### src/rtl/serial_carry_adder.sv
// Bit-serial WIDTH-bit adder: one full-adder evaluation per clock,
// carry held in a flip-flop between bits, start/done handshake.
module serial_carry_adder #(
    parameter int WIDTH = 8
) (
    input  logic             clk,
    input  logic             rst_n,
    input  logic             start,
    input  logic [WIDTH-1:0] a,
    input  logic [WIDTH-1:0] b,
    input  logic             cin,
    output logic             busy,
    output logic             done,
    output logic [WIDTH-1:0] sum,
    output logic             cout
);

    localparam int CW = (WIDTH > 1) ? $clog2(WIDTH) : 1;

    typedef enum logic [1:0] {
        IDLE = 2'd0,
        RUN  = 2'd1,
        DONE = 2'd2
    } state_t;

    state_t           state_q;
    logic [WIDTH-1:0] sa_q;
    logic [WIDTH-1:0] sb_q;
    logic [WIDTH-1:0] ss_q;
    logic [WIDTH-1:0] ss_d;
    logic [CW-1:0]    cnt_q;
    logic             carry_q;
    logic             busy_q;
    logic             done_q;
    logic [WIDTH-1:0] sum_q;
    logic             cout_q;
    logic             fa_s;
    logic             fa_cy;
    logic             last_bit;

    // Full-adder stage on the current LSBs and the stored carry.
    always_comb begin
        fa_s     = sa_q[0] ^ sb_q[0] ^ carry_q;
        fa_cy    = (sa_q[0] & sb_q[0]) | (sb_q[0] & carry_q) |
                   (sa_q[0] & carry_q);
        ss_d     = {fa_s, ss_q[WIDTH-1:1]};
        last_bit = (cnt_q == CW'(WIDTH - 1));
    end

    // Control FSM and datapath registers; outputs are registered here.
    always_ff @(posedge clk) begin
        if (!rst_n) begin
            state_q <= IDLE;
            sa_q    <= '0;
            sb_q    <= '0;
            ss_q    <= '0;
            cnt_q   <= '0;
            carry_q <= 1'b0;
            busy_q  <= 1'b0;
            done_q  <= 1'b0;
            sum_q   <= '0;
            cout_q  <= 1'b0;
        end else begin
            unique case (state_q)
                IDLE: begin
                    if (start) begin
                        sa_q    <= a;
                        sb_q    <= b;
                        carry_q <= cin;
                        ss_q    <= '0;
                        cnt_q   <= '0;
                        busy_q  <= 1'b1;
                        state_q <= RUN;
                    end
                end
                RUN: begin
                    ss_q    <= ss_d;
                    sa_q    <= sa_q >> 1;
                    sb_q    <= sb_q >> 1;
                    carry_q <= fa_cy;
                    cnt_q   <= cnt_q + CW'(1);
                    if (last_bit) begin
                        sum_q   <= ss_d;
                        cout_q  <= fa_cy;
                        done_q  <= 1'b1;
                        state_q <= DONE;
                    end
                end
                DONE: begin
                    done_q  <= 1'b0;
                    busy_q  <= 1'b0;
                    state_q <= IDLE;
                end
                default: begin
                    done_q  <= 1'b0;
                    busy_q  <= 1'b0;
                    state_q <= IDLE;
                end
            endcase
        end
    end

    assign busy = busy_q;
    assign done = done_q;
    assign sum  = sum_q;
    assign cout = cout_q;

endmodule
### config.mk
export PLATFORM = asap7
export DESIGN_NAME = serial_carry_adder
export DESIGN_NICKNAME = d
export VERILOG_FILES = /design/src/rtl/serial_carry_adder.sv
export SDC_FILE = /design/constraint.sdc
export NUM_CORES = 1
export LEC_CHECK = 0
export BUFFER_PORTS_ARGS = -buffer_cell BUFx2_ASAP7_75t_R
export CAP_MARGIN = 20
export CORE_MARGIN = 1.5
export CORE_UTILIZATION = 45
export CORNER = TC
export DETAILED_ROUTE_END_ITERATION = 8
export PLACE_DENSITY = 0.8
export REMOVE_ABC_BUFFERS = 1
export SLEW_MARGIN = 10
export SYNTH_ARGS = -nofsm -noshare
export SYNTH_HDL_FRONTEND = slang
export SYNTH_SLANG_ARGS = --single-unit
export TNS_END_PERCENT = 10
### constraint.sdc
# times in ps, capacitances in fF
create_clock -name clk -period 240 [get_ports clk]
set_clock_uncertainty 20 [all_clocks]
set_input_delay 12 -clock clk [delete_from_list [all_inputs] [get_ports clk]]
set_output_delay 12 -clock clk [all_outputs]
set_load 3 [all_outputs]
==> results.py, run 1 <==
metrics = {
    "global_routing": {
        "grt_use_total_pct": 5.32,
        "grt_pass1_vias": 1852,
        "grt_pass1_wl_microns": 784,
        "grt_max_degree": 36,
        "overflow": 0,
    },
    "logic_synthesis": {
        "synth-seq-area-share_pct": 43.9,
        "synthesis.area_sq_um": 26.6,
        "syn-mean-instance-area_sq_um": 0.132,
        "synth_seq_cells": 40,
        "yosysMostFrequentCell": "DFFHQNx1",
        "yosys-top-cells-area": "DFFHQNx1 (44%), OA211x2 (8.8%), NAND2x1 (6.6%)",
        "ys_warn_count": 1,
        "syn_inst": 202,
        "synth_area_leader_cell": "DFFHQNx1",
        "synthArstFlopShare_pct": 0,
        "ys_types": 24,
        "post-synth-top-area-fraction_pct": 43.9,
        "synthFlopType": "DFFHQNx1",
        "synth_top_cells_by_count": "DFFHQNx1 (40), INVx1 (30), NAND2x1 (20), OA211x2 (20), AND2x2 (17)",
    },
    "power": {
        "peakVddDrop_v": 0.00272,
        "leakage_nw": 30.7,
        "power_mw": 0.386,
        "power_density_nw_per_um2": 11300,
    },
    "clocking": {
        "cts.sinks": 40,
        "ctsHtreeMaxLevel": 2,
        "ctsLongestPathBuffers": 2,
        "clkLatencyLatePin_ps": 55,
        "root_buffer": "BUFx2",
        "cts_buffers": 5,
        "path_clk_slew_ps": 42,
        "ctsResizeCount": 0,
        "cts_tree": "done",
        "cts_setup_buffers": 0,
    },
    "final_layout": {
        "final_util_pct": 59.0,
        "num_antenna_cells": 0,
        "area_growth_syn_to_layout_pct": 28.5,
        "fin_nets": 302,
        "fin_cells": 338,
        "post_route_cells_drive_above_1_share_pct": 52.8,
    },
    "detailed_routing": {
        "num_vias": 1902,
        "drtPass1Iterations": 4,
        "ant_nets": 0,
        "wl_microns": 457,
        "viasPerCell": 5.63,
        "drc": 0,
        "drt_iter0_drc": 58,
        "wl_per_cell_microns": 1.35,
    },
    "sta": {
        "worst_pin_slew_ps": 123,
        "final.setup.worst_slack_ps": 5.15,
        "setup_viol": 0,
        "slew_headroom_pct": 61.7,
        "slew_violations": 0,
        "post-route-period-util_pct": 97.9,
        "rsz0062_at_grt": "yes",
        "timing_hold_violations_final": 0,
        "min_period_ps": 235,
        "fmax_mhz": 4260,
    },
    "floorplan": {
        "num_rows": 28,
        "dieHeight_microns": 10.7,
        "dieArea_sq_um": 114,
        "die_w_microns": 10.7,
        "design.core.area_sq_um": 58.0,
        "start_util_pct": 45.9,
        "ios": 31,
    },
    "critical_path": {
        "worstSetupStartpointType": "flip-flop",
        "r2r_cells": 5,
        "cp_cell_sequence": "OR3x2 > OR3x1 > BUFx6f > NAND2x1 > OA211x2",
        "cp.required_ps": 263,
        "worstSetupPathType": "flip-flop to flip-flop",
        "cp-end-kind": "flip-flop",
        "cp_max_fo": 18,
        "cp.arrival_ps": 258,
        "cp.depth": 5,
        "crit_buf_inv": 1,
        "cpPeakStageDelay_ps": 60,
        "crit_family": "simple AND/OR/NAND/NOR gates",
        "cp_slowest_cell": "DFFHQNx1",
    },
    "placed_design": {
        "dp.cells": 292,
        "pre_cts_slack_ps": 9.03,
        "dpl.hpwl_microns": 309,
        "globalplace.congestion": 0.484,
        "numPortBuffers": 30,
    },
    "hold_path": {
        "min_path_cells": 5,
        "hold_path.class": "primary input to flip-flop",
    },
    "flow_run": {
        "cap_violations": 0,
    },
    "status": {
        "outcome": "finished, final reports clean",
    },
}
-- power breakdown --
group / leakage [nW] / internal, mW / switching (mW) / total, mW
sequential: 8.91 / 0.206 / 0.00613 / 0.212
clock: 0.674 / 0.0286 / 0.0723 / 0.101
combinational: 21.1 / 0.0407 / 0.0325 / 0.0733
total: 30.7 / 0.275 / 0.111 / 0.386
-- registers in the layout, indices dropped and copies added (netlist names) --
register / flops
sa_q: 8
sb_q: 8
sum: 8
ss_q: 7
cnt_q: 3
state_q: 2
busy: 1
carry_q: 1
cout: 1
done: 1
-- path summary, 6_finish.rpt --
path / from / to / slack (ps)
worst min register to register: ss_q[1]$_SDFFE_PN0P_ / ss_q[1]$_SDFFE_PN0P_ / 32
worst max-delay path: cnt_q[2]$_SDFFE_PN0P_ / sum[5]$_SDFFE_PN0P_ / 5
worst max register to register: cnt_q[2]$_SDFFE_PN0P_ / sum[5]$_SDFFE_PN0P_ / 5
worst min-delay path: a[0] / sa_q[0]$_SDFFE_PN0P_ / 3
-- worst reg2reg max path, stage delays in order (launching register included) --
cell      delay, ps
DFFHQNx1         60
OR3x2            39
OR3x1            33
BUFx6f           27
NAND2x1          15
OA211x2          28
-- final cells by class --
type,count,area [sq um]
Fill cell,295,23.8
Multi-Input combinational cell,119,12.3
Sequential cell,40,11.7
Timing Repair Buffer,84,6.59
Tap cell,56,1.63
Inverter,31,1.37
Clock buffer,5,0.365
Clock inverter,3,0.277
-- kinds of logic after synthesis --
| group | after synthesis | share of synthesized area (%) |
|---|---|---|
| adders and majority gates | 1 | 0.768 |
| DFF | 40 | 43.9 |
| AOI/OAI and AO/OA | 63 | 26.8 |
| buffers and inverters | 43 | 9.98 |
| and+or+nand+nor | 55 | 18.6 |
-- timing repair --
action | CTS | global route
hold endpoints to repair | 19 | 0
endpoints found under the setup margin | 0 | 2
hold buffers | 38 | 0
-- metrics by stage --
stage | setup TNS, ps | hold WS [ps] | area (sq um)
floorplan | -1379 | -5.43 | 25.3
global placement | 0 | 33.1 | 30.8
detailed placement | 0 | 33.4 | 30.8
CTS | 0 | 2.74 | 34.2
global route | -1.47 | 0.957 | 34.2
finish | 0 | 3.42 | 34.2
-- layout by cell type, fill, tap and decap left out --
master / count
OR3x1: 1
AND2x2: 17
AND3x1: 8
BUFx3: 12
NAND2x2: 2
BUFx2: 73
INVx1: 30
BUFx6f: 4
INVx2: 1
OA21x2: 14
AND4x1: 1
DFFHQNx1: 40
AO21x1: 9
OAI22x1: 7
OAI21x1: 12
OR3x2: 1
INVx5: 2
INVx3: 1
NAND2x1: 20
OR2x2: 1
OA211x2: 20
FAx1: 1
NOR2x1: 4
AO33x2: 1
-- layer usage --
layer,up-vias,track usage (%),routed length [microns]
M1,823,-,-
M5,0,1.71,16
M3,66,11.0,222
M6,0,0,0
M2,993,10.5,180
M7,-,0,0
M4,20,2.62,38
(Power assumes the default switching activity.)
==> run 2, diff against run 1 <==
==> constraint.sdc (replaced) <==
# times in ps, capacitances in fF
create_clock -name clk -period 240 [get_ports clk]
set_clock_uncertainty 20 [all_clocks]
set_input_delay 24 -clock clk [delete_from_list [all_inputs] [get_ports clk]]
set_output_delay 24 -clock clk [all_outputs]
set_load 3 [all_outputs]
==> results.py, run 2 (same netlist as run 1, synthesis figures left out) <==
metrics = {
    "status": {
        "outcome": "finished, final reports clean",
    },
    "hold_path": {
        "min_path_cells": 3,
        "hp-start": "rst_n",
        "hold_path.class": "primary input to flip-flop",
        "holdPathEnd": "cnt_q[1]$_SDFFE_PN0P_",
    },
    "final_layout": {
        "final_util_pct": 58.3,
        "final_cell_mix": "BUFx2 (56), DFFHQNx1 (40), INVx1 (30), NAND2x1 (20), OA211x2 (20)",
        "num_antenna_cells": 0,
        "area_growth_syn_to_layout_pct": 27.1,
        "post_route_cells_drive_above_1_share_pct": 50.0,
        "fin_nets": 286,
        "layout_commonest_cell": "BUFx2",
    },
    "detailed_routing": {
        "ant_nets": 0,
        "wl_microns": 441,
        "wl_m3_microns": 214,
        "viasPerCell": 5.76,
        "top_layer_used": "M5",
        "drt_iter0_drc": 53,
        "drc": 0,
        "m2_length_microns": 179,
        "wl_per_cell_microns": 1.37,
        "num_vias": 1855,
        "wl_m4_microns": 32,
        "drtPass1Iterations": 3,
    },
    "flow_run": {
        "cap_violations": 0,
    },
    "clocking": {
        "root_buffer": "BUFx2",
        "cts_tree": "done",
        "path_clk_slew_ps": 39,
        "ctsHtreeMaxLevel": 2,
        "ctsLongestPathBuffers": 2,
        "clkLatencyLatePin_ps": 54,
        "cts_buffers": 5,
        "cts.sinks": 40,
        "cts_setup_buffers": 0,
    },
    "placed_design": {
        "dpl.hpwl_microns": 316,
        "numPortBuffers": 30,
        "globalplace.congestion": 0.484,
    },
    "sta": {
        "timing_hold_violations_final": 0,
        "slew_headroom_pct": 80.6,
        "fmax_mhz": 4280,
        "post-route-period-util_pct": 97.5,
        "fin_setup_tns_ps": 0,
        "min_period_ps": 234,
        "setup_viol": 0,
        "worst_pin_slew_ps": 61.9,
        "slew_violations": 0,
        "rsz0062_at_grt": "no",
    },
    "global_routing": {
        "grt_use_total_pct": 5.09,
        "overflow": 0,
        "grt_pass1_vias": 1785,
        "grt_max_degree": 26,
        "grt_pass1_wl_microns": 758,
    },
    "critical_path": {
        "cp.required_ps": 264,
        "cp_max_fo": 18,
        "reg2reg_to": "sum[7]$_SDFFE_PN0P_",
        "worstReg2RegStart": "cnt_q[1]$_SDFFE_PN0P_",
        "reg2reg_slack_ps": 6,
        "worstSetupPathType": "flip-flop to flip-flop",
        "worstSetupStartpointType": "flip-flop",
        "r2r_cells": 5,
        "cp.arrival_ps": 258,
        "cp-end-kind": "flip-flop",
    },
    "floorplan": {
        "ios": 31,
        "dieHeight_microns": 10.7,
        "design.core.area_sq_um": 58.0,
        "dieArea_sq_um": 114,
        "start_util_pct": 45.9,
        "num_rows": 28,
        "die_w_microns": 10.7,
    },
    "power": {
        "leakage_nw": 30.9,
        "power_density_nw_per_um2": 13600,
        "peakVddDrop_v": 0.00320,
    },
}
## run 2: changes by cell type in the layout (fill, tap and decap cells not counted)
| cell | change |
|---|---|
| BUFx4f | +1 |
| INVx3 | -1 |
| BUFx24 | +2 |
| BUFx6f | +1 |
| INVx5 | -2 |
| BUFx2 | -17 |
## run 2: repair_timing
item                                   in CTS  in global routing
hold buffers                               20                  1
resized for setup                           0                  0
endpoints found under the hold margin      20                  1
## run 2: power breakdown
part           internal (mW)  switching, mW  leakage (nW)
clock network          0.111         0.0683          1.91
logic                 0.0376         0.0313          20.1
registers              0.206        0.00615          8.91
total                  0.355          0.106          30.9
## run 2: final cells by class
cell class | instances | area [sq um]
Timing Repair Buffer | 68 | 5.50
Sequential cell | 40 | 11.7
Clock buffer | 8 | 1.36
Inverter | 31 | 1.37
Multi-Input combinational cell | 119 | 12.3
Fill cell | 292 | 24.2
Tap cell | 56 | 1.63
## run 2: routing by layer
layer,vias to the layer above,global-route usage (%)
M7,-,0
M6,0,0
M5,0,1.67
M4,20,2.40
M3,52,10.2
M2,992,10.6
M1,791,-
## run 2: critical path: stages (launching register included)
cell and delay [ps]:
DFFHQNx1 60, OR3x2 39, OR3x1 32, BUFx6f 26
NAND2x1 14, OA211x2 27
## run 2: stage by stage
stage	hold WS [ps]	cell area [sq um]	instances	setup WS (ps)	power [mW]
floorplan	6.57	25.3	190	-54.9	0.264
global placement	33.0	30.9	293	13.8	0.284
detailed placement	32.6	30.9	293	10.6	0.284
CTS	0.0726	33.7	321	8.04	0.462
global route	0.827	33.8	322	0.886	0.472
finish	2.11	33.8	322	6.08	0.460
## run 2: worst max path at each step
stage                           end               startpoint  slack [ps]  cells after the start
2_1_floorplan  sa_q[3]$_SDFFE_PN0P_  state_q[1]$_SDFFE_PN0P_         -55                      3
6_report        sum[7]$_SDFFE_PN0P_    cnt_q[1]$_SDFFE_PN0P_           6                      5
3_5_place_dp    sum[1]$_SDFFE_PN0P_    cnt_q[1]$_SDFFE_PN0P_          11                      5
4_1_cts         sum[1]$_SDFFE_PN0P_    cnt_q[2]$_SDFFE_PN0P_           8                      5
5_1_grt         sum[1]$_SDFFE_PN0P_    cnt_q[2]$_SDFFE_PN0P_         0.9                      5
3_3_place_gp      cout$_SDFFE_PN0P_    cnt_q[2]$_SDFFE_PN0P_          14                      5
==> run 3, diff against run 2 <==
CORE_UTILIZATION = 40   (was 45)
PLACE_DENSITY = 0.74   (was 0.8)
==> results.py, run 3 (same netlist as run 1, synthesis figures left out) <==
metrics = {
    "status": {
        "outcome": "finished, final reports clean",
    },
    "detailed_routing": {
        "top_layer_used": "M5",
        "ant_nets": 0,
        "wl_m4_microns": 25,
        "viasPerCell": 5.73,
        "drc": 0,
        "drt_iter0_drc": 37,
        "wl_microns": 445,
        "num_vias": 1850,
        "m2_length_microns": 197,
        "wl_per_cell_microns": 1.38,
        "drtPass1Iterations": 3,
        "wl_m3_microns": 201,
    },
    "sta": {
        "fin_setup_tns_ps": 0,
        "setup_viol": 0,
        "post-route-period-util_pct": 97.7,
        "fmax_mhz": 4260,
        "worst_pin_slew_ps": 104,
        "slew_headroom_pct": 67.5,
        "slew_violations": 0,
        "timing_hold_violations_final": 0,
        "rsz0062_at_grt": "no",
        "min_period_ps": 235,
    },
    "clocking": {
        "cts_tree": "done",
        "cts_buffers": 5,
        "path_clk_slew_ps": 35,
        "ctsLongestPathBuffers": 2,
        "root_buffer": "BUFx2",
        "ctsHtreeMaxLevel": 2,
        "clkLatencyLatePin_ps": 54,
        "cts.sinks": 40,
    },
    "floorplan": {
        "die_w_microns": 11.2,
        "dieHeight_microns": 11.2,
        "dieArea_sq_um": 124,
        "ios": 31,
        "start_util_pct": 41.9,
        "num_rows": 29,
        "design.core.area_sq_um": 63.4,
    },
    "critical_path": {
        "cpPeakStageDelay_ps": 61,
        "cp.arrival_ps": 256,
        "crit_buf_inv": 1,
        "cp_max_fo": 18,
        "cp-end-kind": "flip-flop",
        "cp_cell_sequence": "OR3x2 > OR3x1 > BUFx6f > NAND2x1 > OA211x2",
        "crit_family": "simple AND/OR/NAND/NOR gates",
        "worstSetupStartpointType": "flip-flop",
        "cp.required_ps": 261,
        "worstSetupPathType": "flip-flop to flip-flop",
        "cp_slowest_cell": "DFFHQNx1",
    },
    "final_layout": {
        "multi_input_area_sq_um": 12.3,
        "fin_nets": 285,
        "finalInstanceArea_sq_um": 33.2,
        "num_antenna_cells": 0,
        "final_cell_mix": "BUFx2 (56), DFFHQNx1 (40), INVx1 (30), NAND2x1 (20), OA211x2 (20)",
        "seq_area_sq_um": 11.7,
        "layout_commonest_cell": "BUFx2",
        "area_growth_syn_to_layout_pct": 24.8,
        "nFillCells": 336,
        "post_route_cells_drive_above_1_share_pct": 49.8,
        "final_util_pct": 52.3,
        "fin_cells": 323,
    },
    "power": {
        "comb_power_share_pct": 16.8,
        "p_sw_share_pct": 24.8,
        "intPower_mw": 0.307,
        "power.net_switching_mw": 0.101,
        "leakage_nw": 29.7,
        "peakVddDrop_v": 0.00256,
        "seq_power_share_pct": 52.0,
        "power.share.clock_pct": 31.3,
        "power_density_nw_per_um2": 12300,
    },
    "flow_run": {
        "cap_violations": 0,
    },
    "placed_design": {
        "dp.cells": 292,
        "globalplace.congestion": 0.493,
        "dpl.hpwl_microns": 309,
        "numPortBuffers": 30,
        "placed_area_sq_um": 30.6,
    },
    "global_routing": {
        "grt_pass1_wl_microns": 746,
        "grt_pass1_vias": 1765,
        "overflow": 0,
        "grt_use_total_pct": 4.55,
        "grt_max_degree": 29,
    },
    "hold_path": {
        "hold_path.class": "primary input to flip-flop",
    },
}
run 3: tightest hold or removal path, cell delays in order:
cell	delay (ps)
BUFx2	15
BUFx2	17
AND2x2	18
OA21x2	22
run 3: per-layer routing:
layer | global-route usage [%] | vias to the layer above
M7 | 0 | -
M6 | 0 | 0
M5 | 2.28 | 0
M4 | 1.66 | 18
M3 | 7.95 | 77
M2 | 10.5 | 966
M1 | - | 789
run 3: through the flow:
step                setup slack, ps  power, mW  hold slack (ps)
floorplan                     -54.9      0.264             6.57
global placement               8.02      0.282             33.1
detailed placement             7.97      0.282             32.5
CTS                            4.85      0.408            0.532
global route                   1.05      0.419            0.413
finish                         5.40      0.408             4.11
run 3: power by group through the flow:
stage	logic, mW	clock network, mW	registers, mW
after floorplan	0.0434	0	0.221
after global placement	0.0613	0	0.221
after detailed placement	0.0617	0	0.221
after CTS	0.0665	0.129	0.212
after global routing	0.0719	0.135	0.212
final	0.0684	0.128	0.212
run 3: cell type report:
| cell class | instances | area share (%) |
|---|---|---|
| clock buffer | 8 | 2.68 |
| inverter | 31 | 4.13 |
| multi-input combinational | 119 | 37.0 |
| sequential | 40 | 35.1 |
| tap | 58 | 5.10 |
| timing repair buffer | 67 | 15.9 |
run 3: repair_timing:
action,4_1_cts,5_1_grt
gates resized for setup,0,0
setup buffers,0,2
setup endpoints to repair,0,1
endpoints found under the hold margin,17,4
hold buffers,17,4
run 3: final timing paths:
path	start	endpoint	slack, ps	cells after the start
setup reg to reg	cnt_q[2]$_SDFFE_PN0P_	sum[2]$_SDFFE_PN0P_	5	5
hold reg to reg	ss_q[1]$_SDFFE_PN0P_	ss_q[1]$_SDFFE_PN0P_	32	1
setup / recovery	cnt_q[2]$_SDFFE_PN0P_	sum[2]$_SDFFE_PN0P_	5	5
hold / removal	b[0]	sb_q[0]$_SDFFE_PN0P_	4	4
